[config.mk]
export PLATFORM = ihp-sg13g2
export DESIGN_NAME = mem_access_stage_flat
export DESIGN_NICKNAME = d
export VERILOG_FILES = /design/src/rtl/mem_access_stage_if.sv /design/src/rtl/mem_access_stage.sv /design/src/flat_wrapper.sv
export SDC_FILE = /design/constraint.sdc
export NUM_CORES = 1
export LEC_CHECK = 0
export BUFFER_PORTS_ARGS = -buffer_cell sg13g2_buf_2
export CELL_PAD_IN_SITES_DETAIL_PLACEMENT = 1
export CELL_PAD_IN_SITES_GLOBAL_PLACEMENT = 2
export CORE_MARGIN = 20
export CORE_UTILIZATION = 39
export DETAILED_ROUTE_END_ITERATION = 12
export HOLD_SLACK_MARGIN = 0.03
export PLACE_DENSITY = 0.95
export SYNTH_ARGS = -nofsm -noshare
export SYNTH_HDL_FRONTEND = slang
export SYNTH_SLANG_ARGS = --single-unit
[constraint.sdc]
create_clock -name CLK -period 10.15 [get_ports CLK]
set_clock_uncertainty 0.15 [all_clocks]
set_input_delay 1.5225 -clock CLK [delete_from_list [all_inputs] [get_ports CLK]]
set_output_delay 1.5225 -clock CLK [all_outputs]
set_load 0.01 [all_outputs]
[src/rtl/mem_access_stage_if.sv]
// Data-cache request/response bus between the MEM stage and the dcache.
// The master drives a request and holds it; the slave answers with dhit.
interface mem_access_stage_if;
    logic        dmemREN;
    logic        dmemWEN;
    logic [31:0] dmemaddr;
    logic [31:0] dmemstore;
    logic        dhit;
    logic [31:0] dmemload;

    modport master (
        output dmemREN,
        output dmemWEN,
        output dmemaddr,
        output dmemstore,
        input  dhit,
        input  dmemload
    );

    modport slave (
        input  dmemREN,
        input  dmemWEN,
        input  dmemaddr,
        input  dmemstore,
        output dhit,
        output dmemload
    );
endinterface

[src/rtl/mem_access_stage.sv]
// MEM-stage data-memory access controller. Sits between the EX/MEM and
// MEM/WB latches, holds each dcache request until dhit while stalling the
// front of the pipe, keeps the LL/SC link register, and registers exactly
// one result per accepted instruction for MEM/WB.
module mem_access_stage #(
    parameter int TAG_W = 16,
    parameter int CNT_W = 16
) (
    input  logic              CLK,
    input  logic              RST,
    input  logic              ex_valid,
    input  logic              ex_ren,
    input  logic              ex_wen,
    input  logic              ex_ll,
    input  logic              ex_sc,
    input  logic              ex_halt,
    input  logic [31:0]       ex_addr,
    input  logic [31:0]       ex_store,
    input  logic [TAG_W-1:0]  ex_tag,
    input  logic              inv_valid,
    input  logic [31:0]       inv_addr,
    mem_access_stage_if.master dcache,
    output logic              mem_stall,
    output logic              mem_valid,
    output logic [31:0]       mem_data,
    output logic [TAG_W-1:0]  mem_tag,
    output logic              mem_halt,
    output logic              link_valid,
    output logic [CNT_W-1:0]  stall_cnt
);

    typedef enum logic [1:0] {
        IDLE   = 2'd0,
        ACCESS = 2'd1,
        HALTED = 2'd2
    } state_t;

    state_t            state;
    state_t            state_nxt;

    // Request captured at accept time and held stable for the whole access.
    logic [31:0]       addr_p0;
    logic [31:0]       store_p0;
    logic [TAG_W-1:0]  tag_p0;
    logic              ren_p0;
    logic              wen_p0;
    logic              ll_p0;
    logic              sc_p0;

    // Link register keeps only the word address; byte offset is irrelevant.
    logic [29:0]       link_word;

    logic              start_access;
    logic              done_direct;
    logic              done_halt;
    logic              done_access;
    logic [31:0]       direct_data;
    logic [31:0]       access_data;

    logic              sc_link_hit;
    logic              inv_link_hit;
    logic              inv_new_hit;
    logic              sw_link_hit;
    logic              unused_inv_lo;

    function automatic logic [CNT_W-1:0] sat_inc(input logic [CNT_W-1:0] v);
        if (&v) return v;
        return v + CNT_W'(1);
    endfunction

    assign sc_link_hit   = link_valid && (link_word == ex_addr[31:2]);
    assign inv_link_hit  = inv_valid && (inv_addr[31:2] == link_word);
    assign inv_new_hit   = inv_valid && (inv_addr[31:2] == addr_p0[31:2]);
    assign sw_link_hit   = (link_word == addr_p0[31:2]);
    assign unused_inv_lo = ^inv_addr[1:0];

    assign dcache.dmemaddr  = addr_p0;
    assign dcache.dmemstore = store_p0;

    assign access_data = ren_p0 ? dcache.dmemload :
                         sc_p0  ? 32'd1 : addr_p0;

    // State register; reset aborts any access in flight.
    always_ff @(posedge CLK or posedge RST) begin
        if (RST) state <= IDLE;
        else     state <= state_nxt;
    end

    // Next-state, request strobes and stall; halt outranks any memory op.
    always_comb begin
        state_nxt      = state;
        start_access   = 1'b0;
        done_direct    = 1'b0;
        done_halt      = 1'b0;
        done_access    = 1'b0;
        direct_data    = ex_addr;
        mem_stall      = 1'b0;
        dcache.dmemREN = 1'b0;
        dcache.dmemWEN = 1'b0;
        case (state)
            IDLE: begin
                if (ex_valid) begin
                    if (ex_halt) begin
                        done_halt = 1'b1;
                        state_nxt = HALTED;
                    end else if (ex_sc && !sc_link_hit) begin
                        done_direct = 1'b1;
                        direct_data = 32'd0;
                    end else if (ex_ren || ex_wen || ex_ll || ex_sc) begin
                        start_access = 1'b1;
                        state_nxt    = ACCESS;
                    end else begin
                        done_direct = 1'b1;
                    end
                end
            end
            ACCESS: begin
                mem_stall      = 1'b1;
                dcache.dmemREN = ren_p0;
                dcache.dmemWEN = wen_p0;
                if (dcache.dhit) begin
                    done_access = 1'b1;
                    state_nxt   = IDLE;
                end
            end
            HALTED: begin
            end
            default: state_nxt = IDLE;
        endcase
    end

    // Capture the request when an access is started.
    always_ff @(posedge CLK or posedge RST) begin
        if (RST) begin
            addr_p0  <= '0;
            store_p0 <= '0;
            tag_p0   <= '0;
            ren_p0   <= 1'b0;
            wen_p0   <= 1'b0;
            ll_p0    <= 1'b0;
            sc_p0    <= 1'b0;
        end else if (start_access) begin
            addr_p0  <= ex_addr;
            store_p0 <= ex_store;
            tag_p0   <= ex_tag;
            ren_p0   <= ex_ren || ex_ll;
            wen_p0   <= ex_wen || ex_sc;
            ll_p0    <= ex_ll;
            sc_p0    <= ex_sc;
        end
    end

    // MEM/WB result: single-cycle valid pulse, payload held until next completion.
    always_ff @(posedge CLK or posedge RST) begin
        if (RST) begin
            mem_valid <= 1'b0;
            mem_data  <= '0;
            mem_tag   <= '0;
            mem_halt  <= 1'b0;
        end else begin
            mem_valid <= 1'b0;
            if (done_halt) begin
                mem_valid <= 1'b1;
                mem_halt  <= 1'b1;
                mem_data  <= ex_addr;
                mem_tag   <= ex_tag;
            end else if (done_direct) begin
                mem_valid <= 1'b1;
                mem_halt  <= 1'b0;
                mem_data  <= direct_data;
                mem_tag   <= ex_tag;
            end else if (done_access) begin
                mem_valid <= 1'b1;
                mem_halt  <= 1'b0;
                mem_data  <= access_data;
                mem_tag   <= tag_p0;
            end
        end
    end

    // Link register; a snoop to the word being linked beats the LL itself.
    always_ff @(posedge CLK or posedge RST) begin
        if (RST) begin
            link_valid <= 1'b0;
            link_word  <= '0;
        end else if (done_halt) begin
            link_valid <= 1'b0;
        end else if (done_access && ll_p0) begin
            link_word  <= addr_p0[31:2];
            link_valid <= !inv_new_hit;
        end else if ((done_access && (sc_p0 || (wen_p0 && sw_link_hit))) || inv_link_hit) begin
            link_valid <= 1'b0;
        end
    end

    // Saturating count of cycles spent waiting on the dcache.
    always_ff @(posedge CLK or posedge RST) begin
        if (RST)                 stall_cnt <= '0;
        else if (state == ACCESS) stall_cnt <= sat_inc(stall_cnt);
    end

endmodule

[src/flat_wrapper.sv]
// flat-port wrapper written by rule: the top's interface ports become plain ports
module mem_access_stage_flat 
#(
    parameter int TAG_W = 16,
    parameter int CNT_W = 16
)
  (CLK, RST, ex_valid, ex_ren, ex_wen, ex_ll, ex_sc, ex_halt, ex_addr, ex_store, ex_tag, inv_valid, inv_addr, mem_stall, mem_valid, mem_data, mem_tag, mem_halt, link_valid, stall_cnt, dcache_dmemREN, dcache_dmemWEN, dcache_dmemaddr, dcache_dmemstore, dcache_dhit, dcache_dmemload);
  mem_access_stage_if dcache_i ();
  input  logic CLK;
  input  logic RST;
  input  logic ex_valid;
  input  logic ex_ren;
  input  logic ex_wen;
  input  logic ex_ll;
  input  logic ex_sc;
  input  logic ex_halt;
  input  logic [31:0] ex_addr;
  input  logic [31:0] ex_store;
  input  logic [TAG_W-1:0] ex_tag;
  input  logic inv_valid;
  input  logic [31:0] inv_addr;
  output logic mem_stall;
  output logic mem_valid;
  output logic [31:0] mem_data;
  output logic [TAG_W-1:0] mem_tag;
  output logic mem_halt;
  output logic link_valid;
  output logic [CNT_W-1:0] stall_cnt;
  output wire logic [$bits(dcache_i.dmemREN)-1:0] dcache_dmemREN;
  output wire logic [$bits(dcache_i.dmemWEN)-1:0] dcache_dmemWEN;
  output wire logic [$bits(dcache_i.dmemaddr)-1:0] dcache_dmemaddr;
  output wire logic [$bits(dcache_i.dmemstore)-1:0] dcache_dmemstore;
  input wire logic [$bits(dcache_i.dhit)-1:0] dcache_dhit;
  input wire logic [$bits(dcache_i.dmemload)-1:0] dcache_dmemload;
  assign dcache_dmemREN = dcache_i.dmemREN;
  assign dcache_dmemWEN = dcache_i.dmemWEN;
  assign dcache_dmemaddr = dcache_i.dmemaddr;
  assign dcache_dmemstore = dcache_i.dmemstore;
  assign dcache_i.dhit = dcache_dhit;
  assign dcache_i.dmemload = dcache_dmemload;
  mem_access_stage #(.TAG_W(TAG_W), .CNT_W(CNT_W)) u_core (.CLK(CLK), .RST(RST), .ex_valid(ex_valid), .ex_ren(ex_ren), .ex_wen(ex_wen), .ex_ll(ex_ll), .ex_sc(ex_sc), .ex_halt(ex_halt), .ex_addr(ex_addr), .ex_store(ex_store), .ex_tag(ex_tag), .inv_valid(inv_valid), .inv_addr(inv_addr), .dcache(dcache_i), .mem_stall(mem_stall), .mem_valid(mem_valid), .mem_data(mem_data), .mem_tag(mem_tag), .mem_halt(mem_halt), .link_valid(link_valid), .stall_cnt(stall_cnt));
endmodule
==> results by group, run 1 <==
Outcome
  – Status: complete, but fails checks
  – Violated checks: fanout limit

Cells and area
  – Ant diodes: 0
  – Number of fillers in the final layout: 2869
  – Register area: 8965 sq um
  – Multi-input logic area: 7120 sq um
  – # nets final: 1370
  – Fin util: 48.27%
  – Layout cell share with drive strength beyond 1: 27.64%
  – Syn-to-layout area delta: 21.97%

Logic synthesis
  – Synthesized Nets: 1033
  – Part of the Yosys area used for sequential elements: 51.83%
  – Unique masters post-synth: 27
  – Mapped cell area: 17300 sq um
  – Flops & latches, synth: 183
  – Yosys warnings: 1
  – Synthesized instance count: 879
  – Avg Cell Area, Syn: 19.68 sq um

Pwr
  – Clock power share: 29.0%
  – Worst IR Drop VDD: 0.002714 V
  – Int Power: 1.909 mW
  – Sw Share: 22.30%
  – Sequential share of power: 53.3%
  – Switching pwr: 548.3 uW
  – PwrDens: 116.5 nW/um^2
  – Comb power frac: 17.8%
  – LEAKAGE: 1445 nW

Clock network
  – CTS tree: built
  – Post-CTS Resized: 0
  – CTS clk-pin slew, worst paths: 0.03 ns
  – Bufs on Longest Clock Path: 3
  – Root Driver: buf_8
  – Cts hold-fix bufs: 0
  – Sink Count: 183
  – Post-CTS setup buffers: 0
  – Number of buffers created by CTS: 49
  – Clock Latency Late Sink: 0.37 ns
  – CTS H-Tree Depth: 5

Die
  – Initial Util: 39.58%
  – Rows: 55
  – N_taps: 0
  – IO Pins: 288
  – Die Wd: 250.6 um
  – Core region area: 43710 sq um
  – Die area: 62800 sq um
  – Die span in y: 250.6 um

Drt
  – Top sig layer: Metal5
  – Drt via density: 6.110
  – DR vias: 7472
  – Metal3 routed wirelength: 20730 um
  – Routed wire length: 45970 um
  – Final antenna-violating net count: 0
  – Violation count after the first detailed-routing iteration: 313
  – DRC: 0
  – Wire length on Metal4: 805 um
  – Pre-antenna DRT Iters: 4
  – Wire length on Metal2: 24430 um
  – DR WL/cell: 37.59 um

GRT
  – Global-route wire length before repair: 67150 um
  – Pin count of the biggest net entering global routing: 17
  – Grt total ovfl: 0
  – Gr usage total: 9.623%
  – Initial antenna violation count: 0
  – Vias in the first global route: 8414

Placed design
  – Placer Congestion: 0.5845
  – Buffers on Ports: 285
  – Final HPWL DP: 37610 um

Worst setup path
  – Setup CP Type: input pin to flip-flop
  – Critical Path End Type: flip-flop
  – CP Data Required Time: 10.23 ns
  – CP arrival: 4.00 ns
  – Crit path launch type: input pin
  – Worst Path Max Fanout: 8

STA
  – Max-fanout violation count: 1
  – Final period util: 38.56%
  – Fmax: 255.5 MHz
  – Slew Limit Fails: 0
  – RSZ-0062 raised after global routing: false
  – Relative slew margins: 76.10%
  – Final setup violation count: 0
  – Fin. Hold Viols: 0
  – Tmin final: 3.914 ns
  – Setup TNS: 0 ns
  – Worst Max-Slew Pin Slew: 0.5992 ns

Flow run
  – Max Cap Violations: 0

Worst hold path
  – Hold Crit Class: flip-flop to flip-flop
[registers in the layout (all words and copies together) (netlist names)]
register                 count
u_core.dcache.dmemaddr      32
u_core.dcache.dmemstore     32
u_core.link_valid            1
u_core.link_word            30
u_core.ll_p0                 1
u_core.mem_data             32
u_core.mem_halt              1
u_core.mem_tag              16
u_core.mem_valid             1
u_core.ren_p0                1
u_core.sc_p0                 1
u_core.stall_cnt            16
u_core.state                 2
u_core.tag_p0               16
u_core.wen_p0                1
[per-layer routing]
metal | vias to the layer above | track usage (%)
Metal1 | 3823 | -
Metal3 | 90 | 15.63
Metal4 | 2 | 0
Metal2 | 3557 | 23.69
Metal5 | - | 0
[cells in the mapped netlist, drive strengths merged]
cell type	n	area [sq um]
dfrbpq	183	8965
mux2	137	2486
buf	77	903.6
o21ai	71	644.1
xnor2	69	1002
xor2	64	929.0
nand2	62	457.2
inv	57	310.3
a22oi	26	282.1
nand4	25	272.2
nor3	21	205.0
nor4	20	217.7
nand3	17	154.2
a21oi	16	145.2
nor2	9	65.32
and2	7	63.50
and3	6	76.20
nand2b	4	36.29
nor2b	4	36.29
and4	2	29.03
or2	2	18.14
[final cells by class]
class | count | share of cell area, %
repair buffers | 363 | 14.94
inverters | 57 | 1.470
clock inverters | 9 | 0.2322
clock buffers | 49 | 7.129
multi-input cells | 562 | 33.74
flip-flops and latches | 183 | 42.49
[cell usage in the layout, fill, tap and decap left out]
cell | Yosys | final
nor3_2 | 2 | 2
a22oi_1 | 26 | 26
nand2_1 | 60 | 60
buf_16 | 7 | 16
and4_1 | 2 | 2
nand3_1 | 17 | 17
a21oi_1 | 16 | 16
o21ai_1 | 71 | 71
nor2b_1 | 4 | 4
nor2_1 | 9 | 9
mux2_1 | 137 | 137
or2_1 | 2 | 2
and2_1 | 7 | 7
and3_1 | 6 | 6
nand4_1 | 25 | 25
dfrbpq_1 | 183 | 183
nor4_1 | 20 | 20
xnor2_1 | 69 | 69
nor3_1 | 19 | 19
nand2b_1 | 4 | 4
buf_8 | 1 | 33
inv_1 | 57 | 66
buf_1 | 56 | 78
buf_2 | 6 | 285
xor2_1 | 64 | 64
nand2_2 | 2 | 2
[path summary, 6_finish.rpt]
| check | start | endpoint | slack (ns) | cells after the start |
|---|---|---|---|---|
| worst min-delay path | u_core.stall_cnt[5] | u_core.stall_cnt[5] | 0.14 | 1 |
| worst max register to register | u_core.link_word[0] | u_core.mem_data[11] | 7.23 | 9 |
| min in group asynchronous | RST | u_core.dcache.dmemstore[30] | 1.31 | 2 |
| worst min register to register | u_core.stall_cnt[5] | u_core.stall_cnt[5] | 0.14 | 1 |
| worst max-delay path | ex_addr[2] | u_core.mem_data[11] | 6.24 | 10 |
| max in group asynchronous | RST | u_core.mem_data[5] | 7.17 | 7 |
[power by group through the flow]
stage	clock (mW)	sequential (mW)	combinational (mW)
after floorplan	0	1.31	0.226
after global placement	0	1.31	0.432
after detailed placement	0	1.32	0.440
after CTS	0.717	1.31	0.445
after global routing	0.747	1.33	0.484
final	0.712	1.31	0.437
[through the flow]
stage	cell area, sq um	hold WS [ns]	worst slack (ns)	instances	power (mW)
after global routing	21100	0.1589	5.991	1223	2.559
final	21100	0.1400	6.236	1223	2.458
after detailed placement	19550	0.1354	5.836	1165	1.761
after CTS	21100	0.1467	6.207	1223	2.474
after floorplan	17300	0.1134	5.163	879	1.538
after global placement	19550	0.1293	5.851	1165	1.745
[cell families after synthesis]
group	Yosys count	share of synthesized area (%)
muxes	137	14.37
DFF	183	51.83
buffers and inverters	134	7.017
xor gates and xnor gates	133	11.16
and+or+nand+nor	179	9.430
AOI/OAI and AO/OA	113	6.194
[critical path, cell delays in order]
cell and delay [ns]:
buf_2 0.08, xor2_1 0.11, nor4_1 0.39, nand4_1 0.30, o21ai_1 0.57, buf_1 0.31, nand2_2 0.17, buf_1 0.21
buf_1 0.21, o21ai_1 0.12
Power figures use the tool's default switching activity.
==> run 2, diff against run 1 <==
CORE_UTILIZATION = 32   (was 39)
PLACE_DENSITY = 0.86   (was 0.95)
clock period = 3.55 ns   (was 10.15 ns; I/O delays follow)
==> results by group, run 2 (synthesis gave the netlist of run 1 again) <==
Clock network
  – CTS H-Tree Depth: 5
  – Number of buffers created by CTS: 49
  – CTS tree: built
  – Post-CTS Resized: 0
  – Post-CTS setup buffers: 0
  – Root Driver: buf_8
  – CTS clk-pin slew, worst paths: 0.03 ns
  – Sink Count: 183
  – Clock Latency Late Sink: 0.37 ns
  – Bufs on Longest Clock Path: 3
  – Cts hold-fix bufs: 0

STA
  – Setup slack after layout: 1.052 ns
  – RSZ-0062 raised after global routing: false
  – Hold Slack: 0.1411 ns
  – Fin. Hold Viols: 0
  – Relative slew margins: 79.10%
  – Fmax: 400.2 MHz
  – Worst Max-Slew Pin Slew: 0.5240 ns
  – Tmin final: 2.498 ns
  – Final setup violation count: 0
  – Final period util: 70.38%
  – Max-fanout violation count: 1
  – Setup TNS: 0 ns
  – Slew Limit Fails: 0

Worst hold path
  – Hold Crit Class: flip-flop to flip-flop

Cells and area
  – Final non-filler cell total: 1229
  – Number of fillers in the final layout: 3578
  – # nets final: 1376
  – Ant diodes: 0
  – Final instance area: 21180 sq um
  – Commonest non-fill, non-tap cells in the layout: 287 x buf_2, 183 x dfrbpq_1, 137 x mux2_1, 78 x buf_1, 71 x o21ai_1
  – Fin util: 40.19%
  – Layout cell share with drive strength beyond 1: 28.07%
  – Most common cell after layout, fill and taps aside: buf_2
  – Syn-to-layout area delta: 22.43%

Pwr
  – Sequential share of power: 53.4%
  – PwrDens: 331.2 nW/um^2
  – Comb power frac: 17.8%
  – Int Power: 5.458 mW
  – Switching pwr: 1.555 mW
  – Pwr Total: 7.015 mW
  – Clock power share: 28.8%
  – Sw Share: 22.17%
  – LEAKAGE: 2003 nW
  – Worst IR Drop VDD: 0.004604 V

Outcome
  – Violated checks: fanout limit
  – Status: complete, but fails checks

Drt
  – DR WL/cell: 38.72 um
  – Final antenna-violating net count: 0
  – DR vias: 7373
  – DRC: 0
  – Routed wire length: 47590 um
  – Drt via density: 5.999
  – Pre-antenna DRT Iters: 4
  – Violation count after the first detailed-routing iteration: 264

Die
  – Core region area: 52690 sq um
  – Die span in y: 272.5 um
  – N_taps: 0
  – Rows: 60
  – Initial Util: 32.83%
  – Die Wd: 272.5 um
  – IO Pins: 288
  – Die area: 74260 sq um

Placed design
  – Post-DP Area: 19620 sq um
  – Final HPWL DP: 39170 um
  – Placer Congestion: 0.5805
  – # placed instances: 1171
  – Buffers on Ports: 285
  – Place WS: 0.6448 ns

GRT
  – Vias in the first global route: 8187
  – Pin count of the biggest net entering global routing: 17
  – Global-route wire length before repair: 67460 um
  – Initial antenna violation count: 0
  – Grt total ovfl: 0
  – Gr usage total: 8.276%

Worst setup path
  – Crit path launch type: input pin
  – Setup CP Type: input pin to flip-flop
  – Critical Path End Type: flip-flop
  – Worst Path Max Fanout: 8
  – CP arrival: 2.60 ns
  – CP Data Required Time: 3.65 ns

Flow run
  – Max Cap Violations: 0
## run 2: changes by cell type in the layout (fill, tap and decap cells not counted)
| cell | change |
|---|---|
| buf_2 | +2 |
| buf_4 | +4 |
| inv_1 | -1 |
| inv_2 | +1 |
## run 2: final timing paths
check | from | to | slack [ns] | cells past startpoint
worst max-delay path | ex_addr[18] | u_core.dcache.dmemstore[21] | 1.05 | 9
worst min-delay path | u_core.stall_cnt[2] | u_core.stall_cnt[2] | 0.14 | 1
worst max register to register | u_core.link_word[16] | u_core.dcache.dmemstore[21] | 1.06 | 8
worst min register to register | u_core.stall_cnt[2] | u_core.stall_cnt[2] | 0.14 | 1
max in group asynchronous | RST | u_core.link_word[5] | 2.00 | 6
min in group asynchronous | RST | u_core.dcache.dmemstore[6] | 0.47 | 3
## run 2: power groups by stage
stage               clock network, mW  registers, mW  logic [mW]
floorplan                           0           3.73       0.646
global placement                    0           3.76        1.25
detailed placement                  0           3.77        1.27
CTS                              2.06           3.75        1.28
global route                     2.15           3.79        1.38
finish                           2.02           3.74        1.25
## run 2: cell type report
class,count,area (sq um),share of cell area [%]
flip-flops and latches,183,8965,42.33
multi-input cells,562,7120,33.62
repair buffers,369,3228,15.24
clock buffers,49,1504,7.102
inverters,57,312.1,1.474
clock inverters,9,48.99,0.2313
## run 2: critical path, cell delays in order
cell     delay (ns)
buf_2          0.09
xor2_1         0.13
nor4_1         0.29
nand4_1        0.32
o21ai_1        0.19
nand3_1        0.47
buf_4          0.22
buf_1          0.18
mux2_1         0.17
## run 2: metal layers
layer	wire [um]	GRT usage, %
Metal4	747	0.08149
Metal2	25690	20.36
Metal3	21160	13.36
Metal5	0	0
==> run 3, diff against run 2 <==
clock period = 2.1 ns   (was 3.55 ns; I/O delays follow)
==> results by group, run 3 (synthesis gave the netlist of run 1 again) <==
Outcome
  – Status: complete, but fails checks
  – Violated checks: fanout limit

Clock network
  – CTS tree: built
  – Number of buffers created by CTS: 49
  – CTS clk-pin slew, worst paths: 0.03 ns
  – Bufs on Longest Clock Path: 3
  – Root Driver: buf_8
  – Sink Count: 183
  – Post-CTS setup buffers: 0
  – Clock Latency Late Sink: 0.37 ns
  – CTS H-Tree Depth: 5

Placed design
  – Buffers on Ports: 285
  – Final HPWL DP: 39830 um
  – Place WS: -0.01627 ns
  – Post-DP Area: 20150 sq um
  – Placer Congestion: 0.5779

GRT
  – Initial antenna violation count: 0
  – Pin count of the biggest net entering global routing: 17
  – Gr usage total: 8.981%
  – Grt total ovfl: 0
  – Vias in the first global route: 8822
  – Global-route wire length before repair: 73040 um

Worst setup path
  – Crit path launch type: input pin
  – Crit path max-delay cell type: dlygate4sd3_1
  – Setup CP Type: input pin to flip-flop
  – Top delay family on crit path: buffers and inverters
  – CP arrival: 2.15 ns
  – Slowest cell delay on critical path: 0.37 ns
  – R2R setup slack: 0.14 ns
  – RR Startpoint: u_core.link_word[0]
  – Worst Path Max Fanout: 3
  – Crit path launch: ex_addr[13]
  – Critical Path End Type: flip-flop
  – Worst-path cell chain: dlygate4sd3_1 -> buf_2 -> xor2_1 -> nor4_1 -> nand4_1 -> buf_2 -> o21ai_1 -> buf_1 -> nand4_1 -> a21oi_1 -> dlygate4sd3_1
  – Buf/Inv on CP: 5
  – CP Data Required Time: 2.20 ns

Worst hold path
  – Hold Crit Class: input pin to flip-flop
  – Hold Path Origin: ex_ren

STA
  – Setup slack after layout: 0.05139 ns
  – Tmin final: 2.049 ns
  – RSZ-0062 raised after global routing: false
  – Worst Max-Slew Pin Slew: 0.2854 ns
  – Hold Slack: 0.07304 ns
  – Fmax: 488.1 MHz
  – Slew Limit Fails: 0
  – Relative slew margins: 88.62%
  – Max-fanout violation count: 1
  – Fin. Hold Viols: 0
  – Final period util: 97.55%
  – Final setup violation count: 0

Cells and area
  – Syn-to-layout area delta: 32.97%
  – Most common cell after layout, fill and taps aside: buf_2
  – Layout cell share with drive strength beyond 1: 27.82%
  – Number of fillers in the final layout: 3497
  – Commonest non-fill, non-tap cells in the layout: 296 x buf_2, 183 x dfrbpq_1, 137 x mux2_1, 88 x buf_1, 77 x dlygate4sd3_1
  – Fin util: 43.65%
  – Final instance area: 23000 sq um
  – Ant diodes: 0
  – # nets final: 1488

Drt
  – DR WL/cell: 38.56 um
  – DR vias: 7965
  – Routed wire length: 51710 um
  – Drt via density: 5.940
  – Final antenna-violating net count: 0
  – Violation count after the first detailed-routing iteration: 380
  – DRC: 0
  – Pre-antenna DRT Iters: 4

Flow run
  – Max Cap Violations: 0

Pwr
  – PwrDens: 524.9 nW/um^2
  – Worst IR Drop VDD: 0.007381 V
  – Pwr Total: 12.07 mW
  – LEAKAGE: 1917 nW

Die
  – IO Pins: 288
  – Die Wd: 272.5 um
  – Initial Util: 32.83%
  – N_taps: 0
  – Die span in y: 272.5 um
  – Core region area: 52690 sq um
  – Rows: 60
  – Die area: 74260 sq um
-- run 3: worst min-delay path, delay by kind of cell --
family / cells / cell delay (ns)
and+or+nand+nor: 1 / 0.07
buffers and inverters: 1 / 0.06
muxes: 1 / 0.09
-- run 3: area by class of cell --
| type | count | area (sq um) | share of cell area [%] |
|---|---|---|---|
| Timing Repair Buffer | 481 | 5015 | 21.80 |
| Clock buffer | 49 | 1504 | 6.539 |
| Sequential cell | 183 | 8965 | 38.98 |
| Inverter | 57 | 315.7 | 1.373 |
| Multi-Input combinational cell | 562 | 7152 | 31.10 |
| Clock inverter | 9 | 48.99 | 0.2130 |
-- run 3: per-layer routing --
metal   routed length, um  vias up  global-route usage [%]
Metal1                  -     4058                       -
Metal2              28650     3814                   22.99
Metal3              22130       89                   13.81
Metal4                928        4                 0.07567
Metal5                  4        -                       0
-- run 3: path summary, 6_finish.rpt --
| kind | endpoint | cells past startpoint |
|---|---|---|
| max | u_core.state[0] | 11 |
| min | u_core.ren_p0 | 3 |
| min reg2reg | u_core.stall_cnt[5] | 1 |
| min in group asynchronous | u_core.link_valid | 3 |
| max in group asynchronous | u_core.dcache.dmemstore[6] | 5 |
| max reg2reg | u_core.state[0] | 10 |
-- run 3: repair_timing --
item                                   4_1_cts  5_1_grt
hold buffers                                77        0
endpoints found under the hold margin      107        0
gates resized for setup                      0        4
setup endpoints to repair                    0       72
-- run 3: power by group --
part | switching, mW | internal, mW
Sequential | 0.478 | 5.88
Combinational | 1.10 | 1.16
Clock | 1.18 | 2.27
Total | 2.76 | 9.31
-- run 3: per-stage QoR --
step / cells / setup TNS [ns]
after floorplan: 879 / 0
after global placement: 1206 / 0
after detailed placement: 1206 / -0.1277
after CTS: 1341 / 0
after global routing: 1341 / 0
final: 1341 / 0
